## config.mk

```make
export PLATFORM = ihp-sg13g2
export DESIGN_NAME = ice_buffer_arbiter_flat
export DESIGN_NICKNAME = d
export VERILOG_FILES = /design/src/rtl/ice_pkg.sv /design/src/rtl/ice_buffer_arbiter_if.sv /design/src/rtl/ice_rr_pick.sv /design/src/rtl/ice_buffer_arbiter.sv /design/src/flat_wrapper.sv
export SDC_FILE = /design/constraint.sdc
export NUM_CORES = 1
export LEC_CHECK = 0
export BUFFER_PORTS_ARGS = -buffer_cell sg13g2_buf_1
export CAP_MARGIN = 20
export CELL_PAD_IN_SITES_DETAIL_PLACEMENT = 0
export CELL_PAD_IN_SITES_GLOBAL_PLACEMENT = 1
export CORE_UTILIZATION = 45
export CTS_BUF_LIST = sg13g2_buf_2 sg13g2_buf_4 sg13g2_buf_8
export CTS_CLUSTER_SIZE = 6
export DETAILED_ROUTE_END_ITERATION = 16
export PLACE_DENSITY = 0.88
export SYNTH_ARGS = -nofsm -noshare
export SYNTH_HDL_FRONTEND = slang
export SYNTH_SLANG_ARGS = --single-unit
```

## constraint.sdc

```tcl
create_clock -name clk -period 2.15 [get_ports clk]
set_input_delay 0.645 -clock clk [delete_from_list [all_inputs] [get_ports clk]]
set_output_delay 0.645 -clock clk [all_outputs]
set_load 0.01 [all_outputs]
```

## src/rtl/ice_pkg.sv

```systemverilog
// rtl/ice_pkg.sv - shared types and constants for the ICE buffer arbiter
package ice_pkg;

    typedef enum logic [1:0] {
        ST_IDLE  = 2'd0,
        ST_GRANT = 2'd1,
        ST_GAP   = 2'd2
    } ice_state_t;

    localparam int DEF_NUM_REQ = 4;
    localparam int DEF_MAX_PKT = 64;
    localparam int DEF_FIFO_AW = 9;

    // Leading event-code bytes each requester class puts at the head of its packet
    localparam logic [7:0] EVT_MBUS_RX  = 8'h62;
    localparam logic [7:0] EVT_I2C_RX   = 8'h69;
    localparam logic [7:0] EVT_GPIO     = 8'h67;
    localparam logic [7:0] EVT_CMD_RESP = 8'h72;

endpackage

```

## src/rtl/ice_buffer_arbiter_if.sv

```systemverilog
// rtl/ice_buffer_arbiter_if.sv - requester and byte-FIFO signal bundle
interface ice_buffer_arbiter_if
    import ice_pkg::*;
#(
    parameter int NUM_REQ = DEF_NUM_REQ,
    parameter int FIFO_AW = DEF_FIFO_AW
);
    logic [NUM_REQ-1:0]   buf_req;
    logic [NUM_REQ-1:0]   buf_grant;
    logic [NUM_REQ*8-1:0] buf_data;
    logic [NUM_REQ-1:0]   buf_valid;
    logic [NUM_REQ-1:0]   cnt_inc;
    logic [7:0]           global_counter;
    logic [7:0]           fifo_wdata;
    logic                 fifo_wr;
    logic [FIFO_AW:0]     fifo_free;

    // master: requesters plus FIFO status; slave: the arbiter
    modport master (
        output buf_req, buf_data, buf_valid, cnt_inc, fifo_free,
        input  buf_grant, global_counter, fifo_wdata, fifo_wr
    );

    modport slave (
        input  buf_req, buf_data, buf_valid, cnt_inc, fifo_free,
        output buf_grant, global_counter, fifo_wdata, fifo_wr
    );

endinterface

```

## src/rtl/ice_rr_pick.sv

```systemverilog
// rtl/ice_rr_pick.sv - combinational round-robin one-hot selector
module ice_rr_pick #(
    parameter  int N  = 4,
    localparam int IW = (N > 1) ? $clog2(N) : 1
) (
    input  logic [N-1:0]  req,
    input  logic [IW-1:0] last_winner,
    output logic [N-1:0]  grant_oh,
    output logic [IW-1:0] grant_idx,
    output logic          grant_any
);

    logic [IW-1:0] cand;

    // Search starts one past the previous winner so every requester gets a turn
    always_comb begin
        grant_oh  = '0;
        grant_idx = '0;
        grant_any = 1'b0;
        cand      = '0;
        for (int off = 1; off <= N; off++) begin
            cand = IW'((int'(last_winner) + off) % N);
            if (!grant_any && req[cand]) begin
                grant_any      = 1'b1;
                grant_oh[cand] = 1'b1;
                grant_idx      = cand;
            end
        end
    end

endmodule

```

## src/rtl/ice_buffer_arbiter.sv

```systemverilog
// rtl/ice_buffer_arbiter.sv - round-robin arbiter merging requester byte streams into one FIFO
module ice_buffer_arbiter
    import ice_pkg::*;
#(
    parameter int NUM_REQ = DEF_NUM_REQ,
    parameter int MAX_PKT = DEF_MAX_PKT,
    parameter int FIFO_AW = DEF_FIFO_AW
) (
    input  logic                 clk,
    input  logic                 reset,
    ice_buffer_arbiter_if.slave  bus,
    input  logic                 overflow_clr,
    output logic                 pkt_overflow
);

    localparam int IW     = (NUM_REQ > 1) ? $clog2(NUM_REQ) : 1;
    localparam int CW     = $clog2(MAX_PKT + 1);
    localparam int FREE_W = FIFO_AW + 1;

    ice_state_t         state;
    logic [IW-1:0]      winner;
    logic [IW-1:0]      last_winner;
    logic [CW-1:0]      byte_cnt;
    logic [NUM_REQ-1:0] grant_q;
    logic [7:0]         wdata_q;
    logic               wr_q;
    logic [7:0]         gcnt_q;
    logic               ovf_q;

    logic [NUM_REQ-1:0] pick_oh;
    logic [IW-1:0]      pick_idx;
    logic               pick_any;
    logic [7:0]         win_data;
    logic               win_valid;
    logic               win_req;
    logic               win_inc;
    logic               room_ok;

    ice_rr_pick #(.N(NUM_REQ)) u_pick (
        .req         (bus.buf_req),
        .last_winner (last_winner),
        .grant_oh    (pick_oh),
        .grant_idx   (pick_idx),
        .grant_any   (pick_any)
    );

    always_comb begin
        win_data  = '0;
        win_valid = 1'b0;
        win_req   = 1'b0;
        win_inc   = 1'b0;
        for (int i = 0; i < NUM_REQ; i++) begin
            if (winner == IW'(i)) begin
                win_data  = bus.buf_data[i*8 +: 8];
                win_valid = bus.buf_valid[i];
                win_req   = bus.buf_req[i];
                win_inc   = bus.cnt_inc[i];
            end
        end
    end

    // A grant is only issued when a worst-case packet is guaranteed to fit
    assign room_ok = (bus.fifo_free >= FREE_W'(MAX_PKT));

    always_ff @(posedge clk) begin
        if (reset) begin
            state       <= ST_IDLE;
            winner      <= '0;
            last_winner <= IW'(NUM_REQ - 1);
            byte_cnt    <= '0;
            grant_q     <= '0;
            wdata_q     <= '0;
            wr_q        <= 1'b0;
            gcnt_q      <= '0;
            ovf_q       <= 1'b0;
        end else begin
            wr_q <= 1'b0;
            if (overflow_clr) begin
                ovf_q <= 1'b0;
            end
            case (state)
                ST_IDLE: begin
                    if (pick_any && room_ok) begin
                        winner   <= pick_idx;
                        grant_q  <= pick_oh;
                        byte_cnt <= '0;
                        state    <= ST_GRANT;
                    end
                end
                ST_GRANT: begin
                    // A byte arriving with the request release is still forwarded
                    if (win_valid) begin
                        if (byte_cnt == CW'(MAX_PKT)) begin
                            ovf_q <= 1'b1;
                        end else begin
                            wr_q     <= 1'b1;
                            wdata_q  <= win_data;
                            byte_cnt <= byte_cnt + CW'(1);
                        end
                    end
                    if (win_inc) begin
                        gcnt_q <= gcnt_q + 8'd1;
                    end
                    if (!win_req) begin
                        grant_q     <= '0;
                        last_winner <= winner;
                        state       <= ST_GAP;
                    end
                end
                ST_GAP: begin
                    state <= ST_IDLE;
                end
                default: begin
                    grant_q <= '0;
                    state   <= ST_IDLE;
                end
            endcase
        end
    end

    assign bus.buf_grant      = grant_q;
    assign bus.fifo_wdata     = wdata_q;
    assign bus.fifo_wr        = wr_q;
    assign bus.global_counter = gcnt_q;
    assign pkt_overflow       = ovf_q;

endmodule

```

## src/flat_wrapper.sv

```systemverilog
// flat-port wrapper written by rule: the top's interface ports become plain ports
module ice_buffer_arbiter_flat import ice_pkg::*;
#(
    parameter int NUM_REQ = DEF_NUM_REQ,
    parameter int MAX_PKT = DEF_MAX_PKT,
    parameter int FIFO_AW = DEF_FIFO_AW
)
  (clk, reset, overflow_clr, pkt_overflow, bus_buf_req, bus_buf_data, bus_buf_valid, bus_cnt_inc, bus_fifo_free, bus_buf_grant, bus_global_counter, bus_fifo_wdata, bus_fifo_wr);
  ice_buffer_arbiter_if #(.NUM_REQ(NUM_REQ), .FIFO_AW(FIFO_AW)) bus_i ();
  input  logic clk;
  input  logic reset;
  input  logic overflow_clr;
  output logic pkt_overflow;
  input wire logic [$bits(bus_i.buf_req)-1:0] bus_buf_req;
  input wire logic [$bits(bus_i.buf_data)-1:0] bus_buf_data;
  input wire logic [$bits(bus_i.buf_valid)-1:0] bus_buf_valid;
  input wire logic [$bits(bus_i.cnt_inc)-1:0] bus_cnt_inc;
  input wire logic [$bits(bus_i.fifo_free)-1:0] bus_fifo_free;
  output wire logic [$bits(bus_i.buf_grant)-1:0] bus_buf_grant;
  output wire logic [$bits(bus_i.global_counter)-1:0] bus_global_counter;
  output wire logic [$bits(bus_i.fifo_wdata)-1:0] bus_fifo_wdata;
  output wire logic [$bits(bus_i.fifo_wr)-1:0] bus_fifo_wr;
  assign bus_i.buf_req = bus_buf_req;
  assign bus_i.buf_data = bus_buf_data;
  assign bus_i.buf_valid = bus_buf_valid;
  assign bus_i.cnt_inc = bus_cnt_inc;
  assign bus_i.fifo_free = bus_fifo_free;
  assign bus_buf_grant = bus_i.buf_grant;
  assign bus_global_counter = bus_i.global_counter;
  assign bus_fifo_wdata = bus_i.fifo_wdata;
  assign bus_fifo_wr = bus_i.fifo_wr;
  ice_buffer_arbiter #(.NUM_REQ(NUM_REQ), .MAX_PKT(MAX_PKT), .FIFO_AW(FIFO_AW)) u_core (.clk(clk), .reset(reset), .bus(bus_i), .overflow_clr(overflow_clr), .pkt_overflow(pkt_overflow));
endmodule
```

==> metrics.cfg, run 1 <==
[placed_design]
placedCellCount=347
port_buffers=72
place_congestion=0.568
hpwl_um=6720

[clocking]
postCtsSetupRepairBufs=0
path_clk_slew_ns=0.05
worstSkewPairLatency_ns=0.23
clock_sinks=35
cts-resized-gates=0
numCtsBuffers=9
cts_tree=built
holdBufCountCts=0
htree_levels=3
clockBufferDepth=2
root_buffer=buf_4

[timing]
fanout_violations=0
setup_viol=0
fin_crit_ns=1.66
worst_pin_slew_ns=0.390
hold_viol_final=0
maxSlewHeadroom_pct=84.5
clock_skew_ns=0.00587
fin_crit_sh_pct=77.3
max_clock_freq_ghz=0.602
rsz0062_at_grt=no
fin_setup_tns_ns=0
maxSlewViolCount=0

[finish]
finalCoreUtilization_pct=58.0
drive_above_1_share_pct=3.05
fin_nets=415
fill_cells=488
finalNonFillerCells=361
multi_input_area_um2=2130
ff_latch_area_um2=1710
syn2layout_area_growth_pct=21.8
antenna-diode-count=0

[critical_path]
r2r_cells=5
crit_slowest_cell=nor4_1
cp-start-kind=primary input
path_cells=buf_1 > nor4_1 > or4_1 > buf_1 > and3_1 > mux2_1
crit_path_end_kind=flop
critPathMaxStageDelay_ns=0.32
critPathMostFrequentCell=buf_1
path_class=primary input to flop
required_ns=2.26
cp.arrival_ns=1.77
cp_max_fo=8

[drt]
dr.pass1.iters=4
vias=1966
drtAntennaViolNets=0
drt-initial-drc-count=134
avgRoutedWirePerCell_um=22.9
remaining_drc_errors=0
viasPerCell=5.45
wl_um=8270

[worst_hold_path]
hold_path_class=flop to flop
whs_path_depth=1

[synth]
avgSynthCellArea_um2=17.3
synth_cell_type_count=29
ys_warn_count=1
seq_area_frac_synth_pct=41.8
synthCells=238
netlist_area_um2=4110
ys_ff_latch=35

[floorplan]
initial_core_util_pct=47.6
dieArea_um2=17000
rows=24
io_pins=79
die_x_um=131
well_tap_count=0
fp.coreArea_um2=8620
fp.dieH_um=131

[global_routing]
grt_pass1_wl_um=13000
first_global_vias=2008
grt-ovfl-total=0
grt_use_total_pct=6.85
antenna_found_initial=0
grt_max_degree=9

[run]
max-cap-violations=0

[pwr]
peakVddDrop_v=0.00178
p_per_area_nw_per_um2=313
p_leak_nw=243

[run_status]
status=finished clean

cells by family (layout without fill, tap and decap cells):
| family | Yosys count | count (layout) | share of synthesized area [%] |
|---|---|---|---|
| buf+inv | 31 | 120 | 6.10 |
| flops | 35 | 35 | 41.8 |
| other cells | 1 | 35 | 0.177 |
| xor+xnor | 6 | 6 | 2.12 |
| mux | 29 | 29 | 17.7 |
| compound gates | 38 | 38 | 9.41 |
| simple gates | 98 | 98 | 22.8 |
layout make-up:
class / instances / area share, %
clock buffer: 9 / 2.61
clock inverter: 5 / 0.544
inverter: 15 / 1.63
multi-input combinational: 171 / 42.7
sequential: 35 / 34.3
tie: 35 / 5.08
timing repair buffer: 91 / 13.2
flip-flops by register name, summed over array words and instances, names as in the netlist:
signal / cells
u_core.bus.global_counter: 8
u_core.bus.buf_grant: 4
u_core.state: 2
u_core.last_winner: 2
u_core.byte_cnt: 7
u_core.bus.fifo_wr: 1
u_core.bus.fifo_wdata: 8
u_core.pkt_overflow: 1
u_core.winner: 2
per-stage QoR:
stage | instance area (µm²) | setup WS [ns] | hold slack [ns] | power, W
2_1_floorplan | 4350 | 0.662 | 0.307 | 0.00118
3_3_place_gp | 4840 | 0.315 | 0.293 | 0.00125
3_5_place_dp | 4840 | 0.295 | 0.300 | 0.00125
4_1_cts | 5000 | 0.523 | 0.313 | 0.00158
5_1_grt | 5000 | 0.407 | 0.327 | 0.00163
6_report | 5000 | 0.489 | 0.310 | 0.00157
report_power, final:
part / switching, W / internal [W]
clock network: 0.000164 / 0.000160
registers: 0.0000262 / 0.000929
logic: 0.000136 / 0.000149
total: 0.000326 / 0.00124
final timing paths:
kind / slack, ns / to / from
setup / recovery: 0.49 / u_core.byte_cnt[2] / bus_buf_req[1]
hold / removal: 0.31 / u_core.bus.buf_grant[2] / u_core.bus.buf_grant[2]
setup reg to reg: 0.67 / u_core.bus.global_counter[6] / u_core.winner[1]
hold reg to reg: 0.31 / u_core.bus.buf_grant[2] / u_core.bus.buf_grant[2]
synthesized netlist by cell type:
master / n / area, µm²
and2_1: 11 / 99.8
dfrbpq_1: 35 / 1710
buf_16: 1 / 45.4
xor2_1: 6 / 87.1
nor3_1: 9 / 81.6
a221oi_1: 3 / 43.5
nor2b_1: 12 / 109
buf_1: 10 / 72.6
and3_1: 7 / 88.9
buf_2: 4 / 36.3
nor4_2: 1 / 21.8
or3_1: 3 / 38.1
and4_1: 2 / 29.0
nand2_1: 7 / 50.8
buf_4: 1 / 14.5
nor2b_2: 1 / 12.7
mux2_1: 19 / 345
o21ai_1: 13 / 118
nand2b_1: 4 / 36.3
nand3_1: 8 / 72.6
nor2_1: 19 / 138
nand4_1: 6 / 65.3
or4_1: 1 / 14.5
mux4_1: 10 / 381
tiehi: 1 / 7.26
a21o_1: 7 / 88.9
inv_1: 15 / 81.6
a21oi_1: 15 / 136
nor4_1: 7 / 76.2
routing by layer:
| metal | vias to the layer above | track usage, % | wire [µm] |
|---|---|---|---|
| Metal2 | 837 | 18.9 | 4790 |
| Metal1 | 1091 | - | - |
| Metal4 | 0 | 0.274 | 216 |
| Metal5 | - | 0 | 0 |
| Metal3 | 38 | 9.49 | 3270 |
placed cells by master, fill, tap and decap left out, drive strengths merged:
cell type  Yosys  routed
or4            1       1
dfrbpq        35      35
nor2          19      19
a21oi         15      15
and4           2       2
nand2b         4       4
a21o           7       7
nand4          6       6
or3            3       3
nand3          8       8
inv           15      20
xor2           6       6
mux4          10      10
buf           16     100
nor4           8       8
and2          11      11
mux2          19      19
nor2b         13      13
a221oi         3       3
o21ai         13      13
and3           7       7
nand2          7       7
nor3           9       9
tiehi          1      35
worst max-delay path: cells and delay by family:
kind	cells	cell delay, ns
multiplexers	1	0.09
buffers and inverters	2	0.30
AND/OR/NAND/NOR	3	0.74
No activity file was read; power rests on OpenSTA's default activity.
==> run 2, diff against run 1 <==
--- a/config.mk
+++ b/config.mk
@@ -9,11 +9,11 @@
 export CAP_MARGIN = 20
 export CELL_PAD_IN_SITES_DETAIL_PLACEMENT = 0
 export CELL_PAD_IN_SITES_GLOBAL_PLACEMENT = 1
-export CORE_UTILIZATION = 45
+export CORE_UTILIZATION = 42
 export CTS_BUF_LIST = sg13g2_buf_2 sg13g2_buf_4 sg13g2_buf_8
 export CTS_CLUSTER_SIZE = 6
 export DETAILED_ROUTE_END_ITERATION = 16
-export PLACE_DENSITY = 0.88
+export PLACE_DENSITY = 0.83
 export SYNTH_ARGS = -nofsm -noshare
 export SYNTH_HDL_FRONTEND = slang
 export SYNTH_SLANG_ARGS = --single-unit
==> constraint.sdc (replaced) <==
create_clock -name clk -period 1.6 [get_ports clk]
set_input_delay 0.48 -clock clk [delete_from_list [all_inputs] [get_ports clk]]
set_output_delay 0.48 -clock clk [all_outputs]
set_load 0.01 [all_outputs]
==> run 2 against run 1 <==
Die area increased by 5.2%. Flip-flop and latch count unchanged. Sequential share of layout area decreased by 0.38 points. Via count decreased by 1.1%. Core utilization decreased by 3.6 points. Critical endpoint is now u_core.bus.fifo_wdata[6]. Highest routed layer unchanged.
==> metrics.cfg, run 2 (synthesized netlist as in run 1, its figures left out) <==
[critical_path]
cp_max_fo=7  ; was 8
setup.worst_path.start=u_core.winner[1]  ; was bus_buf_req[1]
rr_endpoint=u_core.bus.fifo_wdata[6]  ; was u_core.bus.global_counter[6]
required_ns=1.71  ; was 2.26 ns
cp.arrival_ns=1.44  ; was 1.77 ns
r2r_cells=5  ; unchanged
crit_path_end_kind=flop  ; unchanged
rr_startpoint=u_core.winner[1]  ; unchanged
cp-start-kind=flop  ; was primary input
path_class=flop to flop  ; was primary input to flop
rrSetupSlack_ns=0.27  ; was 0.67 ns

[timing]
maxSlewHeadroom_pct=88.8  ; was 84.5%
max_clock_freq_ghz=0.754
fin_crit_sh_pct=82.9
clock_skew_ns=0.00527  ; was 0.00587 ns
fin_crit_ns=1.33
setup_viol=0  ; unchanged
fanout_violations=0  ; unchanged
rsz0062_at_grt=no  ; unchanged
fin_setup_tns_ns=0  ; unchanged
worst_pin_slew_ns=0.280  ; was 0.390 ns
hold_viol_final=0  ; unchanged
maxSlewViolCount=0  ; unchanged

[placed_design]
hpwl_um=6760  ; was 6720 µm
place_area_um2=4900  ; was 4840 µm²
placedCellCount=353  ; was 347
port_buffers=72  ; unchanged
place_congestion=0.586  ; was 0.568

[finish]
final_area_um2=5060  ; was 5000 µm²
finalNonFillerCells=367  ; was 361
syn2layout_area_growth_pct=23.2  ; was 21.8%
layout_common_cells=buf_1 (90), dfrbpq_1 (35), tiehi (35)  ; was buf_1 (91), dfrbpq_1 (35), tiehi (35)
layout_commonest_cell=buf_1  ; unchanged
ff_latch_area_um2=1710  ; unchanged
fill_cells=528  ; was 488
fin_nets=421  ; was 415
antenna-diode-count=0  ; unchanged
drive_above_1_share_pct=4.90  ; was 3.05%
multi_input_area_um2=2130  ; unchanged

[global_routing]
first_global_vias=2095  ; was 2008
grt_pass1_wl_um=13400  ; was 13000 µm
grt-ovfl-total=0  ; unchanged
antenna_found_initial=0  ; unchanged
grt_max_degree=9  ; unchanged
grt_use_total_pct=6.76  ; was 6.85%

[floorplan]
io_pins=79  ; unchanged
fp.dieH_um=134  ; was 131 µm
initial_core_util_pct=44.2  ; was 47.6%
dieArea_um2=17900  ; was 17000 µm²
rows=25  ; was 24
fp.coreArea_um2=9300  ; was 8620 µm²
die_x_um=134  ; was 131 µm
well_tap_count=0  ; unchanged

[drt]
highest_layer=Metal4  ; unchanged
drtAntennaViolNets=0  ; unchanged
wl_metal4_um=42  ; was 216 µm
dr.pass1.iters=4  ; unchanged
avgRoutedWirePerCell_um=22.6  ; was 22.9 µm
vias=1945  ; was 1966
drt-initial-drc-count=110  ; was 134
remaining_drc_errors=0  ; unchanged
metal2_length_um=4710  ; was 4790 µm
wl_um=8310  ; was 8270 µm
viasPerCell=5.30  ; was 5.45
route.metal3.wl_um=3550  ; was 3270 µm

[run]
max-cap-violations=0  ; unchanged

[pwr]
p_leak_nw=286  ; was 243 nW
power.total_w=0.00211  ; was 0.00157 W
peakVddDrop_v=0.00284  ; was 0.00178 V
p_per_area_nw_per_um2=417  ; was 313 nW/µm²

[clocking]
cts-resized-gates=0  ; unchanged
holdBufCountCts=0  ; unchanged
worstSkewPairLatency_ns=0.23  ; about the same
root_buffer=buf_4  ; unchanged
htree_levels=3  ; unchanged
numCtsBuffers=9  ; unchanged
clockBufferDepth=2  ; unchanged
cts_tree=built  ; unchanged
postCtsSetupRepairBufs=0  ; unchanged
path_clk_slew_ns=0.04  ; was 0.05 ns
clock_sinks=35  ; unchanged

[run_status]
status=finished clean  ; unchanged

[worst_hold_path]
hold_end=u_core.bus.buf_grant[2]  ; unchanged
whs_path_depth=1  ; unchanged
hp-start=u_core.bus.buf_grant[2]  ; unchanged
hold_path_class=flop to flop  ; unchanged

==> run 2: per-stage QoR <==
step,hold WS (ns),util (%),setup slack (ns)
2_1_floorplan,0.307,-,0.277
3_3_place_gp,0.292,52.7,0.115
3_5_place_dp,0.304,52.7,0.129
4_1_cts,0.316,54.4,0.256
5_1_grt,0.334,54.4,0.158
6_report,0.312,54.4,0.274
==> run 2: final cells by class <==
type / instances / share of cell area, %
inverter: 15 / 1.61
clock buffer: 9 / 2.58
multi-input combinational: 171 / 42.2
tie: 35 / 5.02
clock inverter: 5 / 0.538
sequential: 35 / 33.9
timing repair buffer: 97 / 14.2
==> run 2: power breakdown <==
group          internal [W]  switching [W]
sequential          0.00125      0.0000356
clock              0.000215       0.000219
combinational      0.000207       0.000182
==> run 2: how the worst max path moves through the flow <==
| stage | end | cells after the start |
|---|---|---|
| after floorplan | u_core.byte_cnt[6] | 6 |
| after global placement | u_core.winner[0] | 7 |
| after detailed placement | u_core.byte_cnt[5] | 7 |
| after CTS | u_core.bus.fifo_wdata[6] | 5 |
| after global routing | u_core.bus.fifo_wdata[6] | 5 |
| final | u_core.bus.fifo_wdata[6] | 5 |
==> run 2: critical path: stages (launching register included) <==
cell,delay [ns]
dfrbpq_1,0.32
buf_1,0.20
buf_1,0.22
mux4_1,0.28
and2_1,0.08
mux2_1,0.10
==> run 2: metal layers <==
| metal | vias up | GRT usage (%) |
|---|---|---|
| Metal1 | 1105 | - |
| Metal2 | 826 | 17.8 |
| Metal3 | 14 | 10.1 |
| Metal4 | 0 | 0 |
| Metal5 | - | 0 |
==> run 3, diff against run 2 <==
--- a/config.mk
+++ b/config.mk
@@ -5,15 +5,16 @@
 export SDC_FILE = /design/constraint.sdc
 export NUM_CORES = 1
 export LEC_CHECK = 0
+export ABC_AREA = 1
 export BUFFER_PORTS_ARGS = -buffer_cell sg13g2_buf_1
 export CAP_MARGIN = 20
 export CELL_PAD_IN_SITES_DETAIL_PLACEMENT = 0
 export CELL_PAD_IN_SITES_GLOBAL_PLACEMENT = 1
-export CORE_UTILIZATION = 42
+export CORE_UTILIZATION = 36
 export CTS_BUF_LIST = sg13g2_buf_2 sg13g2_buf_4 sg13g2_buf_8
 export CTS_CLUSTER_SIZE = 6
 export DETAILED_ROUTE_END_ITERATION = 16
-export PLACE_DENSITY = 0.83
+export PLACE_DENSITY = 0.79
 export SYNTH_ARGS = -nofsm -noshare
 export SYNTH_HDL_FRONTEND = slang
 export SYNTH_SLANG_ARGS = --single-unit
==> constraint.sdc (replaced) <==
create_clock -name clk -period 1.1 [get_ports clk]
set_input_delay 0.33 -clock clk [delete_from_list [all_inputs] [get_ports clk]]
set_output_delay 0.33 -clock clk [all_outputs]
set_load 0.01 [all_outputs]
==> run 3 against run 2 <==
The flow now finishes with violations (setup timing). Routed wire length up 20%. Highest routed layer unchanged. Final cell count up 41%. First-iteration DRC count up 77%.
==> metrics.cfg, run 3 <==
[global_routing]
grt_pass1_wl_um=15200  ; was 13400 µm
first_global_vias=2620  ; was 2095
grt_use_total_pct=6.63  ; was 6.76%
antenna_found_initial=0  ; unchanged
grt-ovfl-total=0  ; unchanged
grt_max_degree=9  ; unchanged

[finish]
multi_input_area_um2=2360  ; was 2130 µm²
syn2layout_area_growth_pct=44.7  ; was 23.2%
ff_latch_area_um2=1720  ; was 1710 µm²
fin_nets=573  ; was 421
finalNonFillerCells=519  ; was 367
layout_common_cells=buf_1 (139), nand2_2 (46), nand2_1 (42)  ; was buf_1 (90), dfrbpq_1 (35), tiehi (35)
drive_above_1_share_pct=23.5  ; was 4.90%
antenna-diode-count=0  ; unchanged
layout_commonest_cell=buf_1  ; unchanged
fill_cells=705  ; was 528

[floorplan]
initial_core_util_pct=36.8  ; was 44.2%
fp.coreArea_um2=11400  ; was 9300 µm²
well_tap_count=0  ; unchanged
rows=28  ; was 25
fp.dieH_um=143  ; was 134 µm
die_x_um=143  ; was 134 µm
dieArea_um2=20400  ; was 17900 µm²
io_pins=79  ; unchanged

[worst_hold_path]
whs_path_depth=2  ; was 1
hold_path_class=flop to flop  ; unchanged

[placed_design]
place_congestion=0.521  ; was 0.586
hpwl_um=7820  ; was 6760 µm
placedCellCount=487  ; was 353
port_buffers=72  ; unchanged

[critical_path]
required_ns=1.21  ; was 1.71 ns
crit_path_end_kind=flop  ; unchanged
worst-path-stages=13  ; was 5
worst-path-buf-inv=4  ; was 2
critical_path.top_delay_family=simple AND/OR/NAND/NOR gates  ; was buffers and inverters
path_class=flop to flop  ; unchanged
critPathMaxStageDelay_ns=0.22  ; was 0.32 ns
cp-start-kind=flop  ; unchanged
cp_max_fo=8  ; was 7
critPathMostFrequentCell=nand2_2  ; was buf_1
crit_slowest_cell=dfrbpq_2  ; was dfrbpq_1
r2r_cells=13  ; was 5
cp.arrival_ns=1.26  ; was 1.44 ns
path_cells=buf_8 > nand2_2 > nand2_2 > nand2_2 > inv_2 > nand2_2 > nand3b_1 > buf_2 > nand2_2 > buf_8 > nand2_2 > nand2_2 > nor2_2  ; was buf_1 > buf_1 > mux4_1 > and2_1 > mux2_1

[clocking]
clockBufferDepth=2  ; unchanged
worstSkewPairLatency_ns=0.23  ; about the same
numCtsBuffers=9  ; unchanged
holdBufCountCts=0  ; unchanged
path_clk_slew_ns=0.04  ; about the same
clock_sinks=35  ; unchanged
htree_levels=3  ; unchanged
cts_tree=built  ; unchanged
root_buffer=buf_4  ; unchanged

[timing]
fin_setup_tns_ns=-0.272  ; was 0 ns
max_clock_freq_ghz=0.872  ; was 0.754 GHz
setup_viol=10  ; was 0
worst_pin_slew_ns=0.174  ; was 0.280 ns
hold_viol_final=0  ; unchanged
rsz0062_at_grt=yes  ; was no
maxSlewViolCount=0  ; unchanged
setup_ws_ns=-0.0463  ; was 0.274 ns
fin_crit_sh_pct=104  ; was 82.9%
maxSlewHeadroom_pct=93.1  ; was 88.8%
fin_crit_ns=1.15  ; was 1.33 ns
fanout_violations=0  ; unchanged
clock_skew_ns=0.00824  ; was 0.00527 ns

[pwr]
peakVddDrop_v=0.0148  ; was 0.00284 V
p_per_area_nw_per_um2=864  ; was 417 nW/µm²
p_leak_nw=356  ; was 286 nW

[run_status]
violations=setup timing
status=finished with violations  ; was finished clean

[synth]
synth_common_cells=nand2_1 (75), dfrbpq_1 (35), a21oi_1 (34)  ; was dfrbpq_1 (35), mux2_1 (19), nor2_1 (19)
avgSynthCellArea_um2=12.9  ; was 17.3 µm²
yosysMostFrequentCell=nand2_1  ; was dfrbpq_1
ys_ff_latch=35  ; unchanged
yosysTopAreaCell=dfrbpq_1  ; unchanged
ys_warn_count=1  ; unchanged
netlist.area_leader.share_pct=40.9  ; was 41.8%
netlist_area_um2=4190  ; was 4110 µm²
synthCells=324  ; was 238
synth_cell_type_count=25  ; was 29
seq_area_frac_synth_pct=40.9  ; was 41.8%
synth.area.top_cells=dfrbpq_1 (41%), nand2_1 (13%), a21oi_1 (7.4%), a22oi_1 (5.7%), nor2_1 (5.2%)  ; was dfrbpq_1 (42%), mux4_1 (9.3%), mux2_1 (8.4%), nor2_1 (3.4%), a21oi_1 (3.3%)
synth_top_flop_cell=dfrbpq_1  ; unchanged

[drt]
vias=2554  ; was 1945
viasPerCell=4.92  ; was 5.30
wl_um=9970  ; was 8310 µm
drtAntennaViolNets=0  ; unchanged
avgRoutedWirePerCell_um=19.2  ; was 22.6 µm
route.metal3.wl_um=4290  ; was 3550 µm
wl_metal4_um=165  ; was 42 µm
remaining_drc_errors=0  ; unchanged
drt-initial-drc-count=195  ; was 110
dr.pass1.iters=4  ; unchanged
metal2_length_um=5510  ; was 4710 µm

[run]
max-cap-violations=0  ; unchanged

==> run 3: power by group <==
group | switching, W | total, W | internal, W
Combinational | 0.00133 | 0.00242 | 0.00109
Sequential | 0.000122 | 0.00219 | 0.00207
Clock | 0.000322 | 0.000635 | 0.000313
Total | 0.00177 | 0.00524 | 0.00347
==> run 3: routing by layer <==
layer / vias to the layer above / part of all wire, % / GRT usage [%]
Metal4: 0 / 1.7 / 0
Metal2: 1073 / 55 / 16.9
Metal3: 26 / 43 / 10.4
Metal5: - / 0 / 0
Metal1: 1455 / - / -
==> run 3: path summary, 6_finish.rpt <==
path | end | startpoint | slack (ns)
worst min-delay path | u_core.bus.fifo_wdata[7] | u_core.bus.fifo_wdata[7] | 0.29
worst min register to register | u_core.bus.fifo_wdata[7] | u_core.bus.fifo_wdata[7] | 0.29
worst max-delay path | u_core.byte_cnt[4] | u_core.last_winner[0] | -0.05
worst max register to register | u_core.byte_cnt[4] | u_core.last_winner[0] | -0.05
==> run 3: repair_timing <==
item | CTS | global route
setup buffers | 4 | 16
pin swaps | 5 | 32
gates resized for setup | 13 | 67
endpoints found under the hold margin | 0 | 0
endpoints found under the setup margin | 31 | 32
==> run 3: through the flow <==
stage	hold WS (ns)	instance area (µm²)	utilization, %	power, W	setup slack (ns)
6_report	0.287	6070	53.3	0.00524	-0.0463
5_1_grt	0.302	6070	53.3	0.00561	-0.136
4_1_cts	0.290	5700	50.1	0.00492	-0.0210
3_5_place_dp	0.277	5460	48.0	0.00416	-0.229
3_3_place_gp	0.273	5460	48.0	0.00414	-0.208
2_1_floorplan	0.262	4480	-	0.00341	-0.0198
==> run 3: cell type report <==
type	instances	share of cell area, %
Sequential cell	35	28.4
Tie cell	35	4.19
Multi-Input combinational cell	242	38.9
Clock inverter	5	0.448
Inverter	32	3.65
Timing Repair Buffer	161	22.3
Clock buffer	9	2.15
==> run 3: cell families (layout without fill, tap and decap cells) <==
logic type      after synthesis  after routing  share of synthesized area, %
buf+inv                      46            207                          8.35
flops                        35             35                          40.9
other cells                   1             35                         0.173
xor+xnor                      6              6                          2.08
simple gates                165            165                          32.2
compound gates               71             71                          16.3
==> run 3: worst reg2reg max path, stage by stage, from the launching register on <==
cell	delay, ns
dfrbpq_2	0.22
buf_8	0.09
nand2_2	0.05
nand2_2	0.04
nand2_2	0.07
inv_2	0.04
nand2_2	0.05
nand3b_1	0.06
buf_2	0.11
nand2_2	0.08
buf_8	0.10
nand2_2	0.03
nand2_2	0.04
nor2_2	0.05
